[src/rtl/flash_pkg.sv]
// flash_pkg: shared command codes, FSM encoding, widths and timing defaults for the flash arbiter
package flash_pkg;
  localparam int ADDR_W            = 22;
  localparam int DATA_W            = 16;
  localparam int CNT_W             = 6;
  localparam int DEF_WR_CYCLES     = 16;
  localparam int DEF_RD_CYCLES     = 24;
  localparam int DEF_SETTLE_CYCLES = 32;
  localparam logic GRANT_WR = 1'b0;
  localparam logic GRANT_RD = 1'b1;
  typedef enum logic [1:0] {
    CMD_NOP   = 2'd0,
    CMD_READ  = 2'd1,
    CMD_WRITE = 2'd2
  } cmd_t;
  typedef enum logic [2:0] {
    ST_INIT,
    ST_IDLE,
    ST_ISSUE,
    ST_WAIT,
    ST_DONE
  } state_t;
endpackage

[src/rtl/flash_rr_arb2.sv]
// flash_rr_arb2: two-way round-robin grant; bit 0 is the writer, bit 1 the reader
module flash_rr_arb2
  import flash_pkg::*;
(
  input  logic [1:0] req,
  input  logic       last_grant,
  output logic [1:0] grant
);
  always_comb grant = &req ? (last_grant == GRANT_RD ? 2'b01 : 2'b10) : req;
endmodule

[src/rtl/flash_access_arbiter.sv]
// flash_access_arbiter: shares one NOR flash interface between a writer and a reader
module flash_access_arbiter
  import flash_pkg::*;
#(
  parameter int WR_CYCLES     = DEF_WR_CYCLES,
  parameter int RD_CYCLES     = DEF_RD_CYCLES,
  parameter int SETTLE_CYCLES = DEF_SETTLE_CYCLES
) (
  input  logic              CLK,
  input  logic              RESET,
  input  logic              wr_req,
  input  logic [ADDR_W-1:0] wr_addr,
  input  logic [DATA_W-1:0] wr_data,
  output logic              wr_ack,
  input  logic              rd_req,
  input  logic [ADDR_W-1:0] rd_addr,
  output logic              rd_ack,
  output logic [DATA_W-1:0] rd_data,
  output logic [1:0]        CMD_OUT,
  output logic [ADDR_W-1:0] A_out,
  output logic [DATA_W-1:0] D_out,
  input  logic [DATA_W-1:0] D_read,
  output logic              busy
);
  state_t            r_state;
  logic [CNT_W-1:0]  r_cnt;
  logic              r_last;
  logic              r_rd;
  logic              r_busy;
  logic              r_wr_ack;
  logic              r_rd_ack;
  logic [1:0]        r_cmd;
  logic [ADDR_W-1:0] r_a;
  logic [DATA_W-1:0] r_d;
  logic [DATA_W-1:0] r_rd_data;
  logic [1:0]        w_grant;
  flash_rr_arb2 u_arb (
    .req       ({rd_req, wr_req}),
    .last_grant(r_last),
    .grant     (w_grant)
  );
  always_ff @(posedge CLK) begin
    if (RESET) begin
      r_state   <= ST_INIT;
      r_cnt     <= '0;
      r_last    <= GRANT_RD;
      r_rd      <= 1'b0;
      r_busy    <= 1'b1;
      r_wr_ack  <= 1'b0;
      r_rd_ack  <= 1'b0;
      r_cmd     <= CMD_NOP;
      r_a       <= '0;
      r_d       <= '0;
      r_rd_data <= '0;
    end else begin
      case (r_state)
        ST_INIT: begin
          if (r_cnt == CNT_W'(SETTLE_CYCLES - 1)) begin
            r_state <= ST_IDLE;
            r_busy  <= 1'b0;
            r_cnt   <= '0;
          end else begin
            r_cnt <= r_cnt + 1'b1;
          end
        end
        ST_IDLE: begin
          if (|w_grant) begin
            r_state <= ST_ISSUE;
            r_busy  <= 1'b1;
            r_rd    <= w_grant[1];
            r_last  <= w_grant[1];
            r_cmd   <= w_grant[1] ? CMD_READ : CMD_WRITE;
            r_a     <= w_grant[1] ? rd_addr : wr_addr;
            if (w_grant[0]) r_d <= wr_data;
          end
        end
        ST_ISSUE: begin
          r_state <= ST_WAIT;
          r_cmd   <= CMD_NOP;
          r_cnt   <= r_rd ? CNT_W'(RD_CYCLES - 1) : CNT_W'(WR_CYCLES - 1);
        end
        ST_WAIT: begin
          if (r_cnt == '0) begin
            r_state  <= ST_DONE;
            r_wr_ack <= ~r_rd;
            r_rd_ack <= r_rd;
            if (r_rd) r_rd_data <= D_read;
          end else begin
            r_cnt <= r_cnt - 1'b1;
          end
        end
        ST_DONE: begin
          r_state  <= ST_IDLE;
          r_busy   <= 1'b0;
          r_wr_ack <= 1'b0;
          r_rd_ack <= 1'b0;
        end
        default: begin
          r_state <= ST_INIT;
          r_busy  <= 1'b1;
          r_cnt   <= '0;
        end
      endcase
    end
  end
  assign wr_ack  = r_wr_ack;
  assign rd_ack  = r_rd_ack;
  assign rd_data = r_rd_data;
  assign CMD_OUT = r_cmd;
  assign A_out   = r_a;
  assign D_out   = r_d;
  assign busy    = r_busy;
endmodule

[config.mk]
export PLATFORM = asap7
export DESIGN_NAME = flash_access_arbiter
export DESIGN_NICKNAME = d
export VERILOG_FILES = /design/src/rtl/flash_pkg.sv /design/src/rtl/flash_rr_arb2.sv /design/src/rtl/flash_access_arbiter.sv
export SDC_FILE = /design/constraint.sdc
export NUM_CORES = 1
export LEC_CHECK = 0
export ABC_AREA = 1
export ABC_CLOCK_PERIOD_IN_PS = 330
export BUFFER_PORTS_ARGS = -buffer_cell BUFx3_ASAP7_75t_R
export CORE_UTILIZATION = 45
export CORNER = TC
export CTS_CLUSTER_DIAMETER = 10
export DETAILED_ROUTE_END_ITERATION = 10
export HOLD_SLACK_MARGIN = 5.0
export PLACE_DENSITY = 0.72
export SLEW_MARGIN = 20
export SYNTH_ARGS = -nofsm -noshare
export SYNTH_HDL_FRONTEND = slang
export SYNTH_SLANG_ARGS = --single-unit
[constraint.sdc]
# times in ps, capacitances in fF
create_clock -name CLK -period 330 [get_ports CLK]
set_input_delay 49.5 -clock CLK [delete_from_list [all_inputs] [get_ports CLK]]
set_output_delay 49.5 -clock CLK [all_outputs]
set_load 0.5 [all_outputs]
==> summary.txt, run 1 <==
Finish
  • Area of combinational cells with multiple inputs: 30.9 µm²
  • Ant. Diodes: 0
  • Share of cells above drive strength 1: 32.8%
  • Nets: 677
  • Synth-to-layout area growth: 26.7%
  • Sequential cell area: 20.4 µm²
  • Core Util, Final: 58.3%
  • FILL cells: 654

GRT
  • First-pass GRT wire length: 1.88 mm
  • Vias in the first global route: 4164
  • Total grt overflow: 0
  • Largest net degree at the start of global routing: 48
  • Total Routing Usage GR: 8.14%

Drt
  • Drt pass-1 iters: 4
  • Vias per cell: 6.16
  • DR vias: 4210
  • Drt total wl: 1.16 mm
  • Per-cell routed wire length: 1.70 µm
  • DRC viols: 0
  • Initial drt markers: 74
  • Remaining antenna violation count: 0

Floorplan
  • Initial Util: 46.0%
  • Row count: 41
  • Die ar.: 176 µm²
  • Die Span Y: 13.3 µm
  • Chip width: 13.3 µm
  • I/O pins: 139
  • Core area: 124 µm²

Place
  • Port bufs: 138
  • Routability cong.: 0.571
  • DPL Wire Length: 895 µm

Job
  • Max Cap Viol: 0

Clocking
  • CTS root buffer: BUFx4
  • Clock Latency Late Sink: 61 ps
  • Clock tree from TritonCTS: done
  • Clk sinks: 70
  • Setup bufs post-CTS: 0
  • Clk buf depth: 2
  • Worst-path clk slew: 22 ps
  • H-tree levels: 3
  • CTS Buf Count: 9

Power
  • IR drop worst, VDD: 7.16 mV
  • Cell Pwr Density: 9080 mW/mm²
  • Pwr Total: 0.659 mW
  • P_leak: 69.4 nW

Timing
  • Final Critical Period: 289 ps
  • Hold Vio Cnt, Final: 0
  • Fmax: 3460 MHz
  • Clock Skew: 3.48 ps
  • Endpoints failing setup: 0
  • Setup TNS: 0 ps
  • Final Max Slew Viols: 0
  • Period Utilization, post-route: 87.7%
  • RSZ-0062 raised after global routing: no
  • Actual slew at the worst max-slew pin: 164 ps
  • Rel. slew slack: 48.6%

Synthesis
  • Synth cell types: 27
  • YS warnings: 1
  • Avg Cell Area, Syn: 0.123 µm²
  • Synth top area share: 35.7%
  • Synthesized net count: 544
  • Top cells by area, synth: DFFHQNx1 (36%), NAND2x1 (11%), AOI211x1 (7.0%), AND3x1 (6.0%), INVx1 (5.9%)
  • FF+latch count, synth: 70
  • Synth area leader: DFFHQNx1
  • Post-Synthesis Cells: 464
  • Synth Cell Area: 57.2 µm²
  • Sequential area share after synthesis: 35.7%

Min path
  • Class of the worst hold path: input port to flop

Setup path
  • Worst path max stage delay: 73 ps
  • CP Cell Sequence: NAND2x2 -> NOR2x2 -> NAND3x2 -> NOR2x2 -> NAND2x2 -> BUFx6f -> NAND2x2 -> AOI21x1
  • Setup crit start kind: flop
  • CP Capture Type: flop
  • CP max-delay cell: DFFHQNx1
  • Worst path required time: 375 ps
  • Critical path peak fanout: 10
  • Critical Path AT: 334 ps
  • Bufs and invs on worst path: 1
  • CP top delay family: simple AND/OR/NAND/NOR gates
  • Crit path kind: flop to flop
  • CP most frequent cell: NAND2x2

Status
  • Status: complete, no violations
## final cells by class
| class | instances | share of cell area, % |
|---|---|---|
| Clock inverter | 1 | 0.100 |
| Timing Repair Buffer | 149 | 18.1 |
| Clock buffer | 14 | 2.69 |
| Sequential cell | 70 | 28.1 |
| Multi-Input combinational cell | 286 | 42.6 |
| Tap cell | 82 | 3.30 |
| Inverter | 81 | 5.06 |
## flip-flops by register name, indices dropped and copies added, names as in the netlist
signal   count
A_out       22
CMD_OUT      2
r_rd         1
r_last       1
r_cnt        6
busy         1
D_out       16
wr_ack       1
r_state      3
rd_ack       1
rd_data     16
## worst register-to-register path, delay by kind of cell (launching register included)
kind	cells	stage delay, ps
flops	1	73
compound gates	1	13
buf+inv	1	41
simple gates	6	147
## metrics by stage
stage                     setup WS [ps]  std cells  hold WS [ps]  instance area (µm²)
after global placement             46.6        667          58.2                 70.5
after floorplan                    37.2        464          56.5                 57.2
final                              40.7        683          12.0                 72.6
after CTS                          43.1        683          9.82                 72.6
after global routing               29.2        683          8.34                 72.6
after detailed placement           41.2        667          58.1                 70.5
## timing repair
action                    4_1_cts  5_1_grt
resized for setup               0        0
hold buffers                    1        0
hold endpoints to repair        1        0
## Yosys cell counts, drive strengths merged
| master | n |
|---|---|
| AND2 | 5 |
| AND3 | 41 |
| AO21 | 24 |
| AOI21 | 27 |
| AOI211 | 23 |
| BUF | 27 |
| DFFHQN | 70 |
| INV | 81 |
| NAND2 | 85 |
| NAND3 | 19 |
| NOR2 | 25 |
| NOR3 | 3 |
| OA21 | 4 |
| OA22 | 1 |
| OAI21 | 9 |
| OR3 | 19 |
| XOR2 | 1 |
## per-layer routing
| layer | track usage [%] | vias to the layer above | wire [µm] |
|---|---|---|---|
| M6 | 0 | 0 | 0 |
| M1 | - | 1745 | - |
| M5 | 3.59 | 0 | 70 |
| M4 | 5.01 | 88 | 141 |
| M2 | 16.9 | 2102 | 415 |
| M7 | 0 | - | 0 |
| M3 | 14.8 | 275 | 536 |
## cell usage in the layout (no fill, tap or decap)
cell type	instances
AND2x2	5
AND3x2	2
BUFx3	146
DFFHQNx1	70
OA21x2	4
AO21x1	24
BUFx6f	2
BUFx24	1
INVx2	2
XOR2x2	1
INVx5	1
OA22x2	1
INVx1	77
OAI21x1	9
INVx3	1
INVx4	1
NOR2x2	3
NAND2x1	73
NOR2x1	22
NAND3x1	18
NAND2x2	12
AOI211x1	23
BUFx4f	1
BUFx2	2
BUFx4	9
NAND3x2	1
NOR3x1	3
BUFx10	2
AOI21x1	27
AND3x1	39
OR3x1	19
## kinds of logic (layout without fill, tap and decap cells)
family | count (synthesis) | in the layout | synth area share [%]
and+or+nand+nor | 197 | 197 | 34.7
DFF | 70 | 70 | 35.7
buffers and inverters | 108 | 245 | 10.3
xor gates and xnor gates | 1 | 1 | 0.280
AOI/OAI and AO/OA | 88 | 88 | 19.0
## path summary, 6_finish.rpt
kind	startpoint	to	slack (ps)	cells past startpoint
worst max-delay path	r_cnt[0]	rd_data[12]	41	8
worst min-delay path	D_read[4]	rd_data[4]	12	3
worst max register to register	r_cnt[0]	rd_data[12]	41	8
worst min register to register	A_out[20]	A_out[20]	58	1
## power breakdown
part           switching (mW)  total (mW)  internal, mW
Clock                  0.0872       0.201         0.114
Sequential             0.0141       0.290         0.276
Combinational          0.0899       0.168        0.0776
Total                   0.191       0.659         0.468
No activity file was read; power rests on OpenSTA's default activity.
==> inputs of run 2 (changes only) <==
CORE_UTILIZATION = 50   (was 45)
PLACE_DENSITY = 0.8   (was 0.72)
==> summary.txt, run 2 (same netlist as run 1, synthesis figures left out) <==
Clocking
  • CTS root buffer: BUFx4
  • Hold_buf cts: 0 (-1)
  • Clk buf depth: 2 (unchanged)
  • Clock tree from TritonCTS: done
  • Setup bufs post-CTS: 0 (unchanged)
  • H-tree levels: 3 (unchanged)
  • Clk sinks: 70 (unchanged)
  • CTS Buf Count: 9 (unchanged)
  • Worst-path clk slew: 24 ps (+2 ps)
  • Count of cells resized by post-cts repair: 0 (unchanged)
  • Clock Latency Late Sink: 62 ps (about the same)

Drt
  • Per-cell routed wire length: 1.68 µm (-1.5%)
  • Remaining antenna violation count: 0 (unchanged)
  • M3 WL: 548 µm (+2.2%)
  • Drt total wl: 1.14 mm (-2.1%)
  • Vias per cell: 6.27 (+1.8%)
  • DRC viols: 0 (unchanged)
  • Drt pass-1 iters: 3 (-1)
  • M2 wire length: 398 µm (-4.1%)
  • Initial drt markers: 100 (+35%)
  • DR vias: 4259 (+1.2%)
  • DR WL M4: 118 µm (-16%)

GRT
  • Vias in the first global route: 4320 (+3.7%)
  • Total Routing Usage GR: 8.84% (+0.70 points)
  • Total grt overflow: 0 (unchanged)
  • First-pass GRT wire length: 1.88 mm (about the same)
  • Largest net degree at the start of global routing: 49 (+2.1%)

Place
  • Routability cong.: 0.568 (-0.56%)
  • Port bufs: 138 (unchanged)
  • DPL Wire Length: 877 µm (-2.1%)

Finish
  • Ant. Diodes: 0 (unchanged)
  • Share of cells above drive strength 1: 32.8% (unchanged)
  • Flip-flop count of the largest register after layout: 22 (unchanged)
  • Most common cell after layout, fill and taps aside: BUFx3
  • Nets: 676 (-0.15%)
  • Synth-to-layout area growth: 27.7%
  • Most frequent cells in the layout: BUFx3 (146), INVx1 (77), NAND2x1 (73)

Setup path
  • Critical Path AT: 356 ps (+22 ps)
  • Setup crit start kind: flop
  • CP max-delay cell: DFFHQNx1
  • CP Capture Type: flop
  • Worst path max stage delay: 81 ps (+8 ps)
  • Bufs and invs on worst path: 2 (+1)
  • Critical path peak fanout: 22 (+12)
  • Crit path kind: flop to flop
  • CP Cell Sequence: INVx4 -> NAND2x1 -> NOR2x2 -> NAND2x2 -> INVx2 -> AND3x1 -> AOI211x1
  • CP top delay family: simple AND/OR/NAND/NOR gates
  • Worst path required time: 377 ps (+2 ps)

Timing
  • Clock Skew: 3.50 ps (+0.0188 ps)
  • Final hold slack: 9.82 ps (-2.18 ps)
  • Hold Vio Cnt, Final: 0 (unchanged)
  • Period Utilization, post-route: 93.8% (+6.1 points)
  • Final Max Slew Viols: 0 (unchanged)
  • Actual slew at the worst max-slew pin: 136 ps (-28.6 ps)
  • Setup TNS: 0 ps (unchanged)
  • RSZ-0062 raised after global routing: no
  • Endpoints failing setup: 0 (unchanged)
  • Final Critical Period: 309 ps (+20.1 ps)
  • Rel. slew slack: 57.6% (+8.9 points)
  • Fmax: 3230 MHz (-6.5%)

Floorplan
  • Die Span Y: 12.7 µm (-4.4%)
  • Chip width: 12.7 µm (-4.4%)
  • Core area: 112 µm² (-9.9%)
  • Row count: 39 (-4.9%)
  • Initial Util: 51.1% (+5.1 points)
  • Die ar.: 161 µm² (-8.5%)
  • I/O pins: 139 (unchanged)

Power
  • Cell Pwr Density: 9780 mW/mm² (+7.7%)
  • P_leak: 70.5 nW (+1.5%)
  • IR drop worst, VDD: 6.03 mV (-16%)

Min path
  • Class of the worst hold path: input port to flop

Job
  • Max Cap Viol: 0 (unchanged)

Status
  • Status: complete, no violations
==> run 2: worst paths after layout <==
| path | endpoint | slack [ps] | depth (start not counted) | from |
|---|---|---|---|---|
| worst min-delay path | rd_data[15] | 10 | 3 | D_read[15] |
| worst max-delay path | A_out[11] | 21 | 7 | r_state[0] |
| worst max register to register | A_out[11] | 21 | 7 | r_state[0] |
| worst min register to register | A_out[2] | 58 | 1 | A_out[2] |
==> run 2: through the flow <==
stage	std cells	util, %	instance area (µm²)	power, mW	worst slack [ps]
3_5_place_dp	663	62.8	70.3	0.469	27.2
5_1_grt	679	65.2	73.1	0.737	9.54
6_report	679	65.2	73.1	0.715	20.6
3_3_place_gp	663	62.8	70.3	0.468	35.1
2_1_floorplan	464	-	57.2	0.419	37.2
4_1_cts	679	65.2	73.1	0.719	23.2
==> run 2: report_power, final <==
group          internal (mW)  total (mW)  switching (mW)
logic                 0.0772       0.168          0.0906
registers              0.276       0.290          0.0141
clock network          0.164       0.257          0.0930
==> run 2: worst reg2reg max path: stages (launching register included) <==
cell and delay (ps):
DFFHQNx1 81, INVx4 21, NAND2x1 25, NOR2x2 41, NAND2x2 39, INVx2 40
AND3x1 32, AOI211x1 15
==> run 2: area by class of cell <==
type,instances,area [µm²]
Clock inverter,1,0.0729
Sequential cell,70,20.4
Clock buffer,15,2.67
Multi-Input combinational cell,286,30.9
Tap cell,78,2.27
Inverter,81,3.67
Timing Repair Buffer,148,13.1
Fill cell,612,38.9
==> run 2: routing by layer <==
| layer | vias up | share of wire, % | global-route usage (%) |
|---|---|---|---|
| M6 | 0 | 0 | 0 |
| M1 | 1744 | - | - |
| M4 | 93 | 10 | 4.20 |
| M3 | 265 | 48 | 17.5 |
| M5 | 0 | 6.6 | 4.39 |
| M7 | - | 0 | 0 |
| M2 | 2157 | 35 | 17.4 |
==> inputs of run 3 (changes only) <==
CORE_UTILIZATION = 45   (was 50)
PLACE_DENSITY = 0.69   (was 0.8)
==> summary.txt, run 3 (same netlist as run 1, synthesis figures left out) <==
Drt
  • Drt total wl: 1.14 mm (+0.18%)
  • Remaining antenna violation count: 0 (unchanged)
  • Drt pass-1 iters: 3 (unchanged)
  • DR vias: 4165 (-2.2%)
  • Initial drt markers: 69 (-31%)
  • Per-cell routed wire length: 1.67 µm (-0.41%)
  • Vias per cell: 6.10 (-2.8%)
  • DRC viols: 0 (unchanged)

Timing
  • Final Max Slew Viols: 0 (unchanged)
  • Fmax: 3460 MHz (+7.2%)
  • RSZ-0062 raised after global routing: no
  • Clock Skew: 3.57 ps (+0.0705 ps)
  • Final Critical Period: 289 ps (-20.7 ps)
  • Actual slew at the worst max-slew pin: 158 ps (+22.3 ps)
  • Setup TNS: 0 ps (unchanged)
  • Final hold slack: 10.6 ps (+0.758 ps)
  • Hold Vio Cnt, Final: 0 (unchanged)
  • Rel. slew slack: 50.6% (-7.0 points)
  • Endpoints failing setup: 0 (unchanged)
  • Period Utilization, post-route: 87.5% (-6.3 points)

Floorplan
  • Core area: 124 µm² (+11%)
  • Die Span Y: 13.3 µm (+4.6%)
  • Die ar.: 176 µm² (+9.3%)
  • I/O pins: 139 (unchanged)
  • Row count: 41 (+5.1%)
  • Chip width: 13.3 µm (+4.6%)
  • Initial Util: 46.0% (-5.1 points)

Setup path
  • CP max-delay cell: DFFHQNx1
  • Critical Path AT: 337 ps (-20 ps)
  • CP Capture Type: flop
  • Critical path peak fanout: 11 (-50%)
  • Worst path max stage delay: 73 ps (-8 ps)
  • Bufs and invs on worst path: 1 (-1)
  • Setup crit start kind: flop
  • CP Cell Sequence: NAND2x2 -> NOR2x2 -> NAND3x2 -> NOR2x2 -> NAND2x2 -> BUFx6f -> NAND2x2 -> AOI21x1
  • CP most frequent cell: NAND2x2
  • CP top delay family: simple AND/OR/NAND/NOR gates
  • Worst path required time: 378 ps (about the same)
  • Crit path kind: flop to flop

Power
  • NetSw: 0.197 mW (-0.45%)
  • Cell Pwr Density: 8690 mW/mm² (-11%)
  • Pint: 0.430 mW (-17%)
  • Switching Share: 31.4% (+3.8 points)
  • Comb pwr share: 26.7% (+3.2 points)
  • IR drop worst, VDD: 4.19 mV (-31%)
  • Clock Power Share: 27.1% (-8.8 points)
  • Reg power frac: 46.3% (+5.7 points)
  • P_leak: 68.7 nW (-2.6%)

Min path
  • Class of the worst hold path: input port to flop

Finish
  • Ant. Diodes: 0 (unchanged)
  • Finished Layout Cells: 683 (+0.59%)
  • Flip-flop count of the largest register after layout: 22 (unchanged)
  • Share of cells above drive strength 1: 32.8% (unchanged)
  • FILL cells: 711 (+16%)
  • Nets: 676 (unchanged)
  • Synth-to-layout area growth: 26.0%
  • Most frequent cells in the layout: BUFx3 (146), INVx1 (77), NAND2x1 (73)
  • Most common cell after layout, fill and taps aside: BUFx3

Clocking
  • CTS root buffer: BUFx4
  • CTS Buf Count: 9 (unchanged)
  • Hold_buf cts: 0 (unchanged)
  • Clock Latency Late Sink: 62 ps (about the same)
  • Setup bufs post-CTS: 0 (unchanged)
  • Worst-path clk slew: 24 ps (about the same)
  • Count of cells resized by post-cts repair: 0 (unchanged)
  • Clk sinks: 70 (unchanged)
  • Clock tree from TritonCTS: done
  • Clk buf depth: 2 (unchanged)
  • H-tree levels: 3 (unchanged)

GRT
  • Total Routing Usage GR: 8.16% (-0.68 points)
  • Vias in the first global route: 4209 (-2.6%)
  • Largest net degree at the start of global routing: 37 (-24%)
  • Total grt overflow: 0 (unchanged)
  • First-pass GRT wire length: 1.88 mm (-0.21%)

Place
  • DPL Wire Length: 891 µm (+1.7%)
  • Routability cong.: 0.546 (-3.8%)
  • Port bufs: 138 (unchanged)
  • Placed Cells: 667 (+0.60%)

Job
  • Max Cap Viol: 0 (unchanged)

Status
  • Status: complete, no violations
## run 3: worst paths after layout
kind             start          end  slack, ps  cells after the start
max reg2reg   r_cnt[0]  rd_data[11]         41                      8
min reg2reg  A_out[17]    A_out[17]         58                      1
min          D_read[6]   rd_data[6]         11                      3
max           r_cnt[0]  rd_data[11]         41                      8
## run 3: worst reg2reg max path, delay by kind of cell (launching register included)
family	cells	stage delay, ps
compound gates	1	12
buf+inv	1	39
flops	1	73
simple gates	6	151
## run 3: layout make-up
cell class                 instances  area (µm²)  area share [%]
sequential                        70        20.4            28.3
clock inverter                     4       0.350           0.485
inverter                          81        3.67            5.10
timing repair buffer             148        13.1            18.1
multi-input combinational        286        30.9            42.9
clock buffer                      12        1.31            1.82
tap                               82        2.39            3.32
## run 3: power groups by stage
stage | sequential, mW | combinational (mW) | clock (mW)
after floorplan | 0.299 | 0.120 | 0
after global placement | 0.301 | 0.168 | 0
after detailed placement | 0.301 | 0.168 | 0
after CTS | 0.290 | 0.169 | 0.171
after global routing | 0.291 | 0.177 | 0.181
final | 0.290 | 0.167 | 0.170
## run 3: metrics by stage
| stage | util (%) | power, mW | worst slack (ps) | cell area [µm²] |
|---|---|---|---|---|
| floorplan | - | 0.419 | 37.2 | 57.2 |
| global placement | 56.7 | 0.468 | 46.4 | 70.5 |
| detailed placement | 56.7 | 0.469 | 44.1 | 70.5 |
| CTS | 58.0 | 0.630 | 42.3 | 72.1 |
| global route | 58.0 | 0.649 | 26.2 | 72.1 |
| finish | 58.0 | 0.627 | 41.3 | 72.1 |
## run 3: routing by layer
layer | up-vias | wire length, µm | GRT usage, %
M1 | 1744 | - | -
M2 | 2105 | 419 | 16.5
M3 | 213 | 509 | 14.8
M4 | 101 | 128 | 4.86
M5 | 2 | 85 | 4.38
M6 | 0 | 0 | 0
M7 | - | 0 | 0
